===== config.mk =====
export PLATFORM = ihp-sg13g2
export DESIGN_NAME = bcd_scan_decoder_flat
export DESIGN_NICKNAME = d
export VERILOG_FILES = /design/src/rtl/bcd_scan_decoder_if.sv /design/src/rtl/bcd_scan_decoder.sv /design/src/flat_wrapper.sv
export SDC_FILE = /design/constraint.sdc
export NUM_CORES = 1
export LEC_CHECK = 0
export BUFFER_PORTS_ARGS = -buffer_cell sg13g2_buf_2
export CORE_AREA = 18 18 104 128
export DETAILED_ROUTE_END_ITERATION = 6
export DIE_AREA = 0 0 122 146
export PLACE_DENSITY = 0.84
export SLEW_MARGIN = 20
export SYNTH_ARGS = -nofsm -noshare
export SYNTH_HDL_FRONTEND = slang
export SYNTH_SLANG_ARGS = --single-unit

===== constraint.sdc =====
create_clock -name clk -period 2.3 [get_ports clk]
set_input_delay 0.46 -clock clk [delete_from_list [all_inputs] [get_ports clk]]
set_output_delay 0.46 -clock clk [all_outputs]
set_load 0.01 [all_outputs]

===== src/rtl/bcd_scan_decoder_if.sv =====
// Bus between the BCD arithmetic path (master) and the scan decoder (slave).
interface bcd_scan_decoder_if #(
  parameter int unsigned NUM_DIGITS = 4,
  parameter int unsigned ERR_CNT_W  = 8
) ();

  localparam int unsigned BCD_W = 4 * NUM_DIGITS;

  logic                  load;
  logic [BCD_W-1:0]      bcd_in;
  logic                  err_clr;
  logic [9:0]            y;
  logic [NUM_DIGITS-1:0] dig_sel;
  logic                  invalid;
  logic                  frame_done;
  logic [ERR_CNT_W-1:0]  err_cnt;

  // Producer of BCD words, consumer of the scanned display outputs.
  modport master (
    output load, bcd_in, err_clr,
    input  y, dig_sel, invalid, frame_done, err_cnt
  );

  // The scan decoder itself.
  modport slave (
    input  load, bcd_in, err_clr,
    output y, dig_sel, invalid, frame_done, err_cnt
  );

endinterface


===== src/rtl/bcd_scan_decoder.sv =====
// Time-multiplexed BCD-to-decimal decoder: scans one digit of a held BCD word at a
// time, each for SCAN_DIV cycles, with one-hot decimal and digit-select outputs.
// Non-BCD codes blank the output, raise invalid and bump a saturating error counter.
module bcd_scan_decoder #(
  parameter int unsigned NUM_DIGITS = 4,
  parameter int unsigned SCAN_DIV   = 4,
  parameter int unsigned ERR_CNT_W  = 8
) (
  input  logic              clk,
  input  logic              rst,
  bcd_scan_decoder_if.slave bus
);

  localparam int unsigned BCD_W = 4 * NUM_DIGITS;
  localparam int unsigned DIG_W = (NUM_DIGITS > 1) ? $clog2(NUM_DIGITS) : 1;
  localparam int unsigned DIV_W = (SCAN_DIV > 1) ? $clog2(SCAN_DIV) : 1;
  localparam int unsigned SH_W  = DIG_W + 2;

  localparam logic [DIG_W-1:0] LAST_DIG = DIG_W'(NUM_DIGITS - 1);
  localparam logic [DIV_W-1:0] LAST_DIV = DIV_W'(SCAN_DIV - 1);

  typedef enum logic {
    IDLE,
    SCAN
  } state_e;

  state_e                state_q, state_d;
  logic [DIG_W-1:0]      digit_q, digit_d;
  logic [DIV_W-1:0]      div_q, div_d;
  logic [BCD_W-1:0]      active_q, active_d;
  logic [BCD_W-1:0]      shadow_q, shadow_d;
  logic                  pending_q, pending_d;
  logic [9:0]            y_q, y_d;
  logic [NUM_DIGITS-1:0] dig_sel_q, dig_sel_d;
  logic                  invalid_q, invalid_d;
  logic                  frame_done_q, frame_done_d;
  logic [ERR_CNT_W-1:0]  err_cnt_q, err_cnt_d;

  logic                  frame_end_c;
  logic [3:0]            cur_digit_c;

  // One-hot decimal decode; non-BCD codes decode to all zeros.
  function automatic logic [9:0] decode(input logic [3:0] d);
    logic [9:0] r;
    r = '0;
    if (d <= 4'd9) begin
      r = 10'b1 << d;
    end
    return r;
  endfunction

  // State register and all registered outputs; synchronous reset has priority.
  always_ff @(posedge clk) begin
    if (rst) begin
      state_q      <= IDLE;
      digit_q      <= '0;
      div_q        <= '0;
      active_q     <= '0;
      shadow_q     <= '0;
      pending_q    <= 1'b0;
      y_q          <= '0;
      dig_sel_q    <= '0;
      invalid_q    <= 1'b0;
      frame_done_q <= 1'b0;
      err_cnt_q    <= '0;
    end else begin
      state_q      <= state_d;
      digit_q      <= digit_d;
      div_q        <= div_d;
      active_q     <= active_d;
      shadow_q     <= shadow_d;
      pending_q    <= pending_d;
      y_q          <= y_d;
      dig_sel_q    <= dig_sel_d;
      invalid_q    <= invalid_d;
      frame_done_q <= frame_done_d;
      err_cnt_q    <= err_cnt_d;
    end
  end

  // Next-state: scan counters, frame-aligned word swap, error counter, and the
  // outputs decoded from the next state so they line up with it when registered.
  always_comb begin
    state_d      = state_q;
    digit_d      = digit_q;
    div_d        = div_q;
    active_d     = active_q;
    shadow_d     = shadow_q;
    pending_d    = pending_q;
    err_cnt_d    = err_cnt_q;
    y_d          = '0;
    dig_sel_d    = '0;
    invalid_d    = 1'b0;
    frame_done_d = 1'b0;
    cur_digit_c  = '0;

    frame_end_c = (state_q == SCAN) && (digit_q == LAST_DIG) && (div_q == LAST_DIV);

    case (state_q)
      IDLE: begin
        if (bus.load) begin
          state_d   = SCAN;
          active_d  = bus.bcd_in;
          digit_d   = '0;
          div_d     = '0;
          pending_d = 1'b0;
        end
      end
      SCAN: begin
        if (div_q == LAST_DIV) begin
          div_d   = '0;
          digit_d = (digit_q == LAST_DIG) ? '0 : DIG_W'(digit_q + DIG_W'(1));
        end else begin
          div_d = DIV_W'(div_q + DIV_W'(1));
        end

        // Words only change at the frame wrap so a frame is never torn.
        if (frame_end_c) begin
          if (bus.load) begin
            active_d = bus.bcd_in;
          end else if (pending_q) begin
            active_d = shadow_q;
          end
          pending_d = 1'b0;
        end else if (bus.load) begin
          shadow_d  = bus.bcd_in;
          pending_d = 1'b1;
        end

        // Count each invalid slot once, in its first cycle, without wrapping.
        if (invalid_q && (div_q == '0) && (err_cnt_q != '1)) begin
          err_cnt_d = ERR_CNT_W'(err_cnt_q + ERR_CNT_W'(1));
        end
      end
      default: begin
        state_d = IDLE;
      end
    endcase

    if (bus.err_clr) begin
      err_cnt_d = '0;
    end

    if (state_d == SCAN) begin
      cur_digit_c  = 4'(active_d >> {digit_d, 2'b00});
      y_d          = decode(cur_digit_c);
      invalid_d    = (cur_digit_c > 4'd9);
      dig_sel_d    = NUM_DIGITS'(1) << digit_d;
      frame_done_d = (digit_d == LAST_DIG) && (div_d == LAST_DIV);
    end
  end

  assign bus.y          = y_q;
  assign bus.dig_sel    = dig_sel_q;
  assign bus.invalid    = invalid_q;
  assign bus.frame_done = frame_done_q;
  assign bus.err_cnt    = err_cnt_q;

endmodule

===== src/flat_wrapper.sv =====
// flat-port wrapper written by rule: the top's interface ports become plain ports
module bcd_scan_decoder_flat 
#(
  parameter int unsigned NUM_DIGITS = 4,
  parameter int unsigned SCAN_DIV   = 4,
  parameter int unsigned ERR_CNT_W  = 8
)
  (clk, rst, bus_load, bus_bcd_in, bus_err_clr, bus_y, bus_dig_sel, bus_invalid, bus_frame_done, bus_err_cnt);
  bcd_scan_decoder_if #(.NUM_DIGITS(NUM_DIGITS), .ERR_CNT_W(ERR_CNT_W)) bus_i ();
  input  logic clk;
  input  logic rst;
  input wire logic [$bits(bus_i.load)-1:0] bus_load;
  input wire logic [$bits(bus_i.bcd_in)-1:0] bus_bcd_in;
  input wire logic [$bits(bus_i.err_clr)-1:0] bus_err_clr;
  output wire logic [$bits(bus_i.y)-1:0] bus_y;
  output wire logic [$bits(bus_i.dig_sel)-1:0] bus_dig_sel;
  output wire logic [$bits(bus_i.invalid)-1:0] bus_invalid;
  output wire logic [$bits(bus_i.frame_done)-1:0] bus_frame_done;
  output wire logic [$bits(bus_i.err_cnt)-1:0] bus_err_cnt;
  assign bus_i.load = bus_load;
  assign bus_i.bcd_in = bus_bcd_in;
  assign bus_i.err_clr = bus_err_clr;
  assign bus_y = bus_i.y;
  assign bus_dig_sel = bus_i.dig_sel;
  assign bus_invalid = bus_i.invalid;
  assign bus_frame_done = bus_i.frame_done;
  assign bus_err_cnt = bus_i.err_cnt;
  bcd_scan_decoder #(.NUM_DIGITS(NUM_DIGITS), .SCAN_DIV(SCAN_DIV), .ERR_CNT_W(ERR_CNT_W)) u_core (.clk(clk), .rst(rst), .bus(bus_i));
endmodule

[After elaboration in Yosys (flattened, before gate mapping)]
Index checks and enable logic that the tools add are counted.
Cells by class
  add/subtract/negate cells: 3
  $mul: 0
  div/mod/pow operators: 0
  $lt $le $gt $ge: 2
  eq/ne operators: 7
  shifts and indexed selects: 3
  muxes and demuxes: 18
  bitwise operators: 4
  reductions and logical operators: 12
Operators with widths (count)
  16-bit 2-to-1 mux: 4
  16-bit case mux with 2 select lines: 1
  16-bit by 4-bit >> shifter with 4-bit output: 1
  2-bit 2-to-1 mux: 5
  1-bit by 4-bit left shift with 10-bit output, first input constant: 1
  8-bit by 1-bit adder with 8-bit output, second input constant: 1
  2-bit == test, second input constant: 4
  8-bit inequality test, second input constant: 1
  2-bit case mux with 2 select lines: 2
  1-bit logical AND: 5
  1-bit 2-to-1 mux: 5
  2-bit by 1-bit adder with 2-bit output, second input constant: 2
  4-bit greater-than comparator, second input constant: 1
  4-bit less-or-equal comparator, second input constant: 1
  1-bit inverter: 4
  2-bit AND reduction: 2
  2-bit OR reduction: 2
  1-bit by 2-bit left shift with 4-bit output, first input constant: 1
  3-bit inequality test, second input constant: 1
  3-bit AND reduction: 1
  3-bit OR reduction: 1
  2-bit zero test: 1
  2-bit inequality test, second input constant: 1
  1-bit case mux with 2 select lines: 1
Storage, ports and cells
  register bits: 62
  latch bits: 0
  memory bits (writable): 0
  bits in read-only memories: 0
  bits of input ports: 20
  logic and storage cells: 60
  memories: 0

[Longest topological paths before layout]
Gate-level depths: netlist (run 1).
  word-level depth: 9
  depth in mapped cells: 8
  depth with buffers taken out: 6

[Worst setup path before layout (run 1)]
OpenSTA, ideal clock, no wires.
  kind: input-to-reg
  start: input bus_load
  end: register u_core.y_q[5], in the netlist u_core.bus.y[5]
  data arrival time: 1.481 ns
  data required time: 2.161 ns
  slack: 0.680 ns
  cell stages on the path: 5
  path buffers: 0
  path through: nor2_1 a21o_1 a21oi_1 mux4_1 nor4_1
On the way
  word-level cells in the longest chain between the ends: 7
RTL lines
  start, declared: RTL line flat_wrapper.sv:12  | input wire logic [$bits(bus_i.load)-1:0] bus_load;
  16-bit 2-to-1 mux: RTL line bcd_scan_decoder.sv:119  | if (bus.load) begin
  16-bit 2-to-1 mux: RTL line bcd_scan_decoder.sv:118  | if (frame_end_c) begin
  16-bit case mux with 2 select lines: RTL line bcd_scan_decoder.sv:99  | case (state_q)
  16-bit by 4-bit >> shifter with 4-bit output: RTL line bcd_scan_decoder.sv:145  | cur_digit_c = 4'(active_d >> {digit_d, 2'b00});
  4-bit less-or-equal comparator: RTL line bcd_scan_decoder.sv:46  | if (d <= 4'd9) begin
  1-bit inverter (no source line)
  3-bit OR reduction (no source line)
  end signal, assigned: RTL line bcd_scan_decoder.sv:73  | y_q <= y_d;
  end, declared: RTL line bcd_scan_decoder.sv:33  | logic [9:0] y_q, y_d;
Several ways; a longest one is shown, not always the timed one.
A chain may end at the register's enable or synchronous reset.

[Worst setup path in the final report (run 1)]
  start: register u_core.div_q[1]
  end: register u_core.y_q[9], in the netlist u_core.bus.y[9]
On the way
  word-level cells in the longest chain between the ends: 8
RTL lines
  start, declared: RTL line bcd_scan_decoder.sv:29  | logic [DIV_W-1:0] div_q, div_d;
  start signal, assigned: RTL line bcd_scan_decoder.sv:69  | div_q <= div_d;
  2-bit == test *: RTL line bcd_scan_decoder.sv:97, bcd_scan_decoder.sv:110
  1-bit logical AND: RTL line bcd_scan_decoder.sv:97  | frame_end_c = (state_q == SCAN) && (digit_q == LAST_DIG) && (div_q == LAST_DIV);
  16-bit 2-to-1 mux: RTL line bcd_scan_decoder.sv:118
  16-bit case mux with 2 select lines: RTL line bcd_scan_decoder.sv:99
  16-bit by 4-bit >> shifter with 4-bit output *: RTL line bcd_scan_decoder.sv:145
  4-bit less-or-equal comparator: RTL line bcd_scan_decoder.sv:46
  1-bit inverter (no source line)
  3-bit OR reduction (no source line)
Every way passes the cells marked *; elsewhere a longest branch is shown, timed or not.

==> results of run 1 <==
==> flip-flops by register name, indices dropped and copies added, names as in the netlist <==
signal	count
u_core.digit_q	2
u_core.state_q	1
u_core.bus.y	10
u_core.div_q	2
u_core.bus.invalid	1
u_core.shadow_q	16
u_core.bus.dig_sel	4
u_core.bus.frame_done	1
u_core.active_q	16
u_core.pending_q	1
u_core.bus.err_cnt	8
==> cell type report <==
class	count	area, sq um	share of cell area
flip-flops and latches	62	3040	0.461
multi-input cells	205	2040	0.310
repair buffers	66	559	0.0849
tie cells	62	450	0.0684
clock buffers	17	392	0.0595
inverters	17	92.5	0.0141
clock inverters	2	10.9	0.00165
==> where the power goes <==
part | total [mW] | internal, mW | switching (mW)
combinational | 0.134 | 0.0511 | 0.0830
sequential | 1.51 | 1.50 | 0.0110
clock | 0.808 | 0.525 | 0.283
total | 2.46 | 2.08 | 0.377
==> critical path, cell delays in order, from the launching register on <==
cell      delay, ps
dfrbpq_1        240
nand4_1         120
buf_1           140
a21o_1          200
buf_1           160
a221oi_1        240
mux4_1          310
nand2_2         140
nor3_1          130
==> cells in the mapped netlist <==
cell      instances
dfrbpq_1         62
nand2_1          43
nor2_1           32
nor3_1           26
a21oi_1          25
inv_1            17
buf_1            13
a221oi_1         12
o21ai_1           8
and2_1            6
nand3_1           6
nand3b_1          6
mux4_1            5
nand2b_1          5
a21o_1            4
buf_2             4
nor2b_1           4
nor4_1            4
xor2_1            4
a22oi_1           3
or2_1             3
buf_4             2
nand2_2           2
xnor2_1           2
a21oi_2           1
and3_1            1
mux2_1            1
nand4_1           1
nor2_2            1
tiehi             1
==> path summary, 6_finish.rpt <==
check,startpoint,to,slack [ps],cells past startpoint
setup / recovery,u_core.div_q[1],u_core.bus.y[9],490,8
hold / removal,rst,u_core.div_q[1],280,2
setup reg to reg,u_core.div_q[1],u_core.bus.y[9],490,8
hold reg to reg,u_core.shadow_q[13],u_core.shadow_q[13],300,2
==> per-layer routing <==
metal   vias to the layer above  global-route usage  part of all wire
Metal2                      974               0.193              0.59
Metal3                       43               0.101              0.38
Metal5                        -                   0                 0
Metal4                        0                   0             0.026
Metal1                     1286                   -                 -
==> kinds of logic after synthesis <==
logic type	Yosys count	share of synthesized area
AOI/OAI and AO/OA	53	0.107
xor gates and xnor gates	6	0.0163
buffers and inverters	36	0.0472
DFF	62	0.569
muxes	6	0.0391
other	1	0.00136
and+or+nand+nor	140	0.220
==> stage by stage <==
step / instance area, sq um / std cells / utilization
6_report: 6580 / 431 / 0.728
3_3_place_gp: 6180 / 412 / 0.683
5_1_grt: 6580 / 431 / 0.728
3_5_place_dp: 6180 / 412 / 0.683
4_1_cts: 6580 / 431 / 0.728
2_1_floorplan: 5780 / 365 / -
==> summary.txt, run 1 <==
Status
  – Failing checks: fanout limit
  – Outcome: finished with violations

Final layout
  – Fraction of layout cells with a size suffix above 1: 0.151
  – Nets: roughly 450
  – Fillers: 407
  – Most frequent cells in the layout: dfrbpq_1 (62), tiehi (62), buf_2 (44)
  – Layout Area Growth over Synthesis: 23.3%
  – Diodes inserted: 0

Yosys
  – Leading area contributor after synthesis: dfrbpq_1
  – Cell Area, Synth: about 0.0053 sq mm
  – Syn Area/Cell: 17.6 sq um
  – Flops & latches, synth: between 60 and 70
  – Post-synthesis cell type count: 30
  – Top-area cell type share of the netlist area: 0.569
  – Seq/Total Area, Yosys: 0.569
  – Top cells by area, synth: dfrbpq_1 (57%), nand2_1 (5.8%), nor3_1 (4.4%), nor2_1 (4.4%), a21oi_1 (4.2%)
  – Synth Instances: about 300
  – Synth warn: 1

Floorplanning
  – Rows: 28
  – Starting Density: 0.590
  – Core Area: 0.00904 sq mm
  – Die ar.: around 0.018 sq mm
  – TAP cells: 0
  – Io pins: 44
  – DIE HEIGHT: around 150 um
  – Chip width: 122 um

Route
  – Metal3 wire len: between 3000 and 4000 um
  – Length of routed wiring on Metal2: between 5000 and 6000 um
  – Vias: 2303
  – First DRT Iteration DRCs: about 150
  – Vias per cell: ~5.3
  – Routed Antenna Nets: 0
  – Drt pass-1 iters: 4
  – Metal4 wire len: 231 um
  – Post-Route WL: between 8000 and 9000 um
  – Final routed DRC violation total: 0
  – WL/cell: 20.5 um

Worst setup path
  – Critical path data arrival time: around 2000 ps
  – Req. time, crit path: 2490 ps
  – Max FO, Critical Path: 7
  – Class of the most critical setup path: register to register
  – Worst Setup End Kind: register
  – Crit path launch type: register

Clock tree
  – Post-CTS sizing: 0
  – Clock Sinks: just over 60
  – TritonCTS clock tree: done
  – H-tree depth: 4
  – CTS Root Cell: buf_4
  – Hold buffers post-CTS: 0
  – Max clock buf depth: 2
  – Clk slew on worst S/H paths: roughly 30 ps
  – Clock Latency Late Sink: between 300 and 400 ps
  – Setup Buffers After CTS: 0
  – CTS buffer count: 17

Pwr
  – P per Cell Area: 373 mW/mm^2
  – Pwr Total: between 2 and 2.5 mW
  – VDD IR-drop max: approximately 2.3 mV
  – P_leak: between 150 and 200 nW

Job
  – Max-cap viol count: 0

Placement
  – DP Wirelength: 7060 um
  – Count of buffers from port buffering: 43
  – Dpl ws: around 330 ps
  – Gpl congestion: approximately 0.5

Timing
  – Final Critical Period: ~1800 ps
  – Period utilisation layout: 0.785
  – RSZ-0062 raised after global routing: false
  – Max-slew violations: 0
  – Worst-margin pin slew: around 470 ps
  – Clock skew: roughly 6.2 ps
  – Slew margin rel.: 0.814
  – Fin worst setup slack: ~500 ps
  – Number of hold violations in the final report: 0
  – Setup Viol. Count Final: 0
  – Hold Slack: 282 ps
  – Max-fanout violation count: 1
  – Final TNS setup: 0 ps
  – Highest clock rate: around 550 MHz

Global routing
  – First-pass GRT wire length: between 10000 and 15000 um
  – Largest net degree at the start of global routing: 17
  – GRT Util Overall: 0.0713
  – Number of global-route vias before repair: 2302
  – Antenna violations before repair: 0
  – GRT overflow: 0

Min path
  – Hold/Removal Path Class: input port to register
Note: power is estimated with default switching activity, not from simulation.
==> run 2: changes to the inputs <==
--- a/config.mk
+++ b/config.mk
@@ -6,10 +6,10 @@
 export NUM_CORES = 1
 export LEC_CHECK = 0
 export BUFFER_PORTS_ARGS = -buffer_cell sg13g2_buf_2
-export CORE_AREA = 18 18 104 128
+export CORE_AREA = 18 18 111 137
 export DETAILED_ROUTE_END_ITERATION = 6
-export DIE_AREA = 0 0 122 146
-export PLACE_DENSITY = 0.84
+export DIE_AREA = 0 0 129 155
+export PLACE_DENSITY = 0.76
 export SLEW_MARGIN = 20
 export SYNTH_ARGS = -nofsm -noshare
 export SYNTH_HDL_FRONTEND = slang
==> constraint.sdc (replaced) <==
create_clock -name clk -period 1.45 [get_ports clk]
set_input_delay 0.29 -clock clk [delete_from_list [all_inputs] [get_ports clk]]
set_output_delay 0.29 -clock clk [all_outputs]
set_load 0.01 [all_outputs]
==> run 2 against run 1 <==
- the flow finishes with violations (fanout limit, setup timing)
- sequential power rose by 59%
- clock skew is 2.4 ps lower
- die area is 12% higher
- largest cell class unchanged
==> summary.txt, run 2 (synthesis gave the netlist of run 1 again) <==
Pwr
  – VDD IR-drop max: about 11 mV
  – P per Cell Area: around 550 mW/mm^2
  – Pwr Total: ~4 mW
  – P_leak: 261 nW

Final layout
  – Nets: between 500 and 600
  – Util after Layout: 0.676
  – Layout Area Growth over Synthesis: 37.4%
  – Commonest non-fill, non-tap cell in the layout: buf_1
  – Diodes inserted: 0
  – Most frequent cells in the layout: buf_1 (72), dfrbpq_1 (62), tiehi (62)
  – Fraction of layout cells with a size suffix above 1: 0.204

Global routing
  – GRT overflow: 0
  – Antenna violations before repair: 0
  – Number of global-route vias before repair: 2593
  – Largest net degree at the start of global routing: 17
  – GRT Util Overall: 0.0758
  – First-pass GRT wire length: ~16000 um

Timing
  – Number of hold violations in the final report: 0
  – RSZ-0062 raised after global routing: true
  – Clock skew: 3.81 ps
  – Hold Slack: 135 ps
  – Fin worst setup slack: -153 ps
  – Final TNS setup: -1150 ps
  – Setup Viol. Count Final: 12
  – Max-slew violations: 0
  – Final Critical Period: between 1500 and 2000 ps
  – Max-fanout violation count: 1
  – Highest clock rate: slightly above 600 MHz
  – Slew margin rel.: 0.857
  – Period utilisation layout: 1.11
  – Worst-margin pin slew: between 300 and 400 ps

Placement
  – Gpl congestion: about 0.48
  – Dpl ws: -160 ps
  – Count of buffers from port buffering: 43
  – DP Wirelength: between 7000 and 8000 um

Floorplanning
  – Core Area: around 0.011 sq mm
  – DIE HEIGHT: between 150 and 200 um
  – Rows: 31
  – Die ar.: around 0.02 sq mm
  – Starting Density: 0.492
  – TAP cells: 0
  – Chip width: roughly 130 um
  – Io pins: 44

Route
  – Final routed DRC violation total: 0
  – WL/cell: around 21 um
  – Routed Antenna Nets: 0
  – Drt pass-1 iters: 4
  – Vias per cell: 5.23
  – First DRT Iteration DRCs: 178
  – Post-Route WL: roughly 11000 um
  – Vias: around 2600

Worst setup path
  – Worst Setup End Kind: register
  – Crit path launch type: register
  – Max FO, Critical Path: 5
  – Class of the most critical setup path: register to register
  – Req. time, crit path: 1640 ps
  – R2R setup slack: -150 ps
  – Critical path data arrival time: between 1500 and 2000 ps

Clock tree
  – Clock Sinks: 62
  – Clock Latency Late Sink: approximately 330 ps
  – TritonCTS clock tree: done
  – Clk slew on worst S/H paths: 30 ps
  – H-tree depth: 4
  – Max clock buf depth: 2
  – CTS buffer count: 17
  – CTS Root Cell: buf_4

Status
  – Outcome: finished with violations
  – Failing checks: fanout limit, setup timing

Job
  – Max-cap viol count: 0

Min path
  – Hold/Removal Path Class: input port to register
run 2: changes by cell type in the layout (fill, tap and decap cells not counted), sizes merged:
cell  previous run  this run
buf             83       152
run 2: worst paths after layout:
check | cells past startpoint | to | from
max | 7 | u_core.bus.y[5] | u_core.digit_q[1]
min | 2 | u_core.active_q[1] | rst
max reg2reg | 7 | u_core.bus.y[5] | u_core.digit_q[1]
min reg2reg | 2 | u_core.shadow_q[15] | u_core.shadow_q[15]
run 2: metal layers:
layer   wire length [um]  vias to the layer above  share of wire  GRT usage
Metal1                 -                     1427              -          -
Metal2              6210                     1106           0.59      0.204
Metal3              3710                       81           0.35      0.104
Metal4               583                        2          0.055    0.00647
Metal5                 5                        -        0.00048          0
run 2: layout make-up:
class / count / area, sq um
clock buffers: 17 / 392
clock inverters: 2 / 10.9
fillers: 540 / 3520
inverters: 17 / 92.5
multi-input cells: 205 / 2170
flip-flops and latches: 62 / 3040
tie cells: 62 / 450
repair buffers: 135 / 1180
run 2: report_power, final:
group	internal, mW	switching (mW)
Sequential	2.38	0.0151
Combinational	0.136	0.170
Clock	0.833	0.469
run 2: worst max-delay path, cell delays in order, from the launching register on:
cell      delay (ps)
dfrbpq_1         180
nand4_1          150
a21o_2           210
buf_1             90
a221oi_1         230
mux4_1           310
nand2b_1         170
nor4_2           120
run 2: stage by stage:
step	instance area, sq um	cells
floorplan	5790	365
global placement	6520	451
detailed placement	6520	451
CTS	7180	491
global route	7340	500
finish	7340	500
run 2: repair_timing:
item | in CTS | in global routing
hold buffers | 0 | 0
endpoints found under the setup margin | 11 | 13
pin swaps | 11 | 12
endpoints found under the hold margin | 0 | 0
setup buffers | 21 | 9
resized for setup | 14 | 12
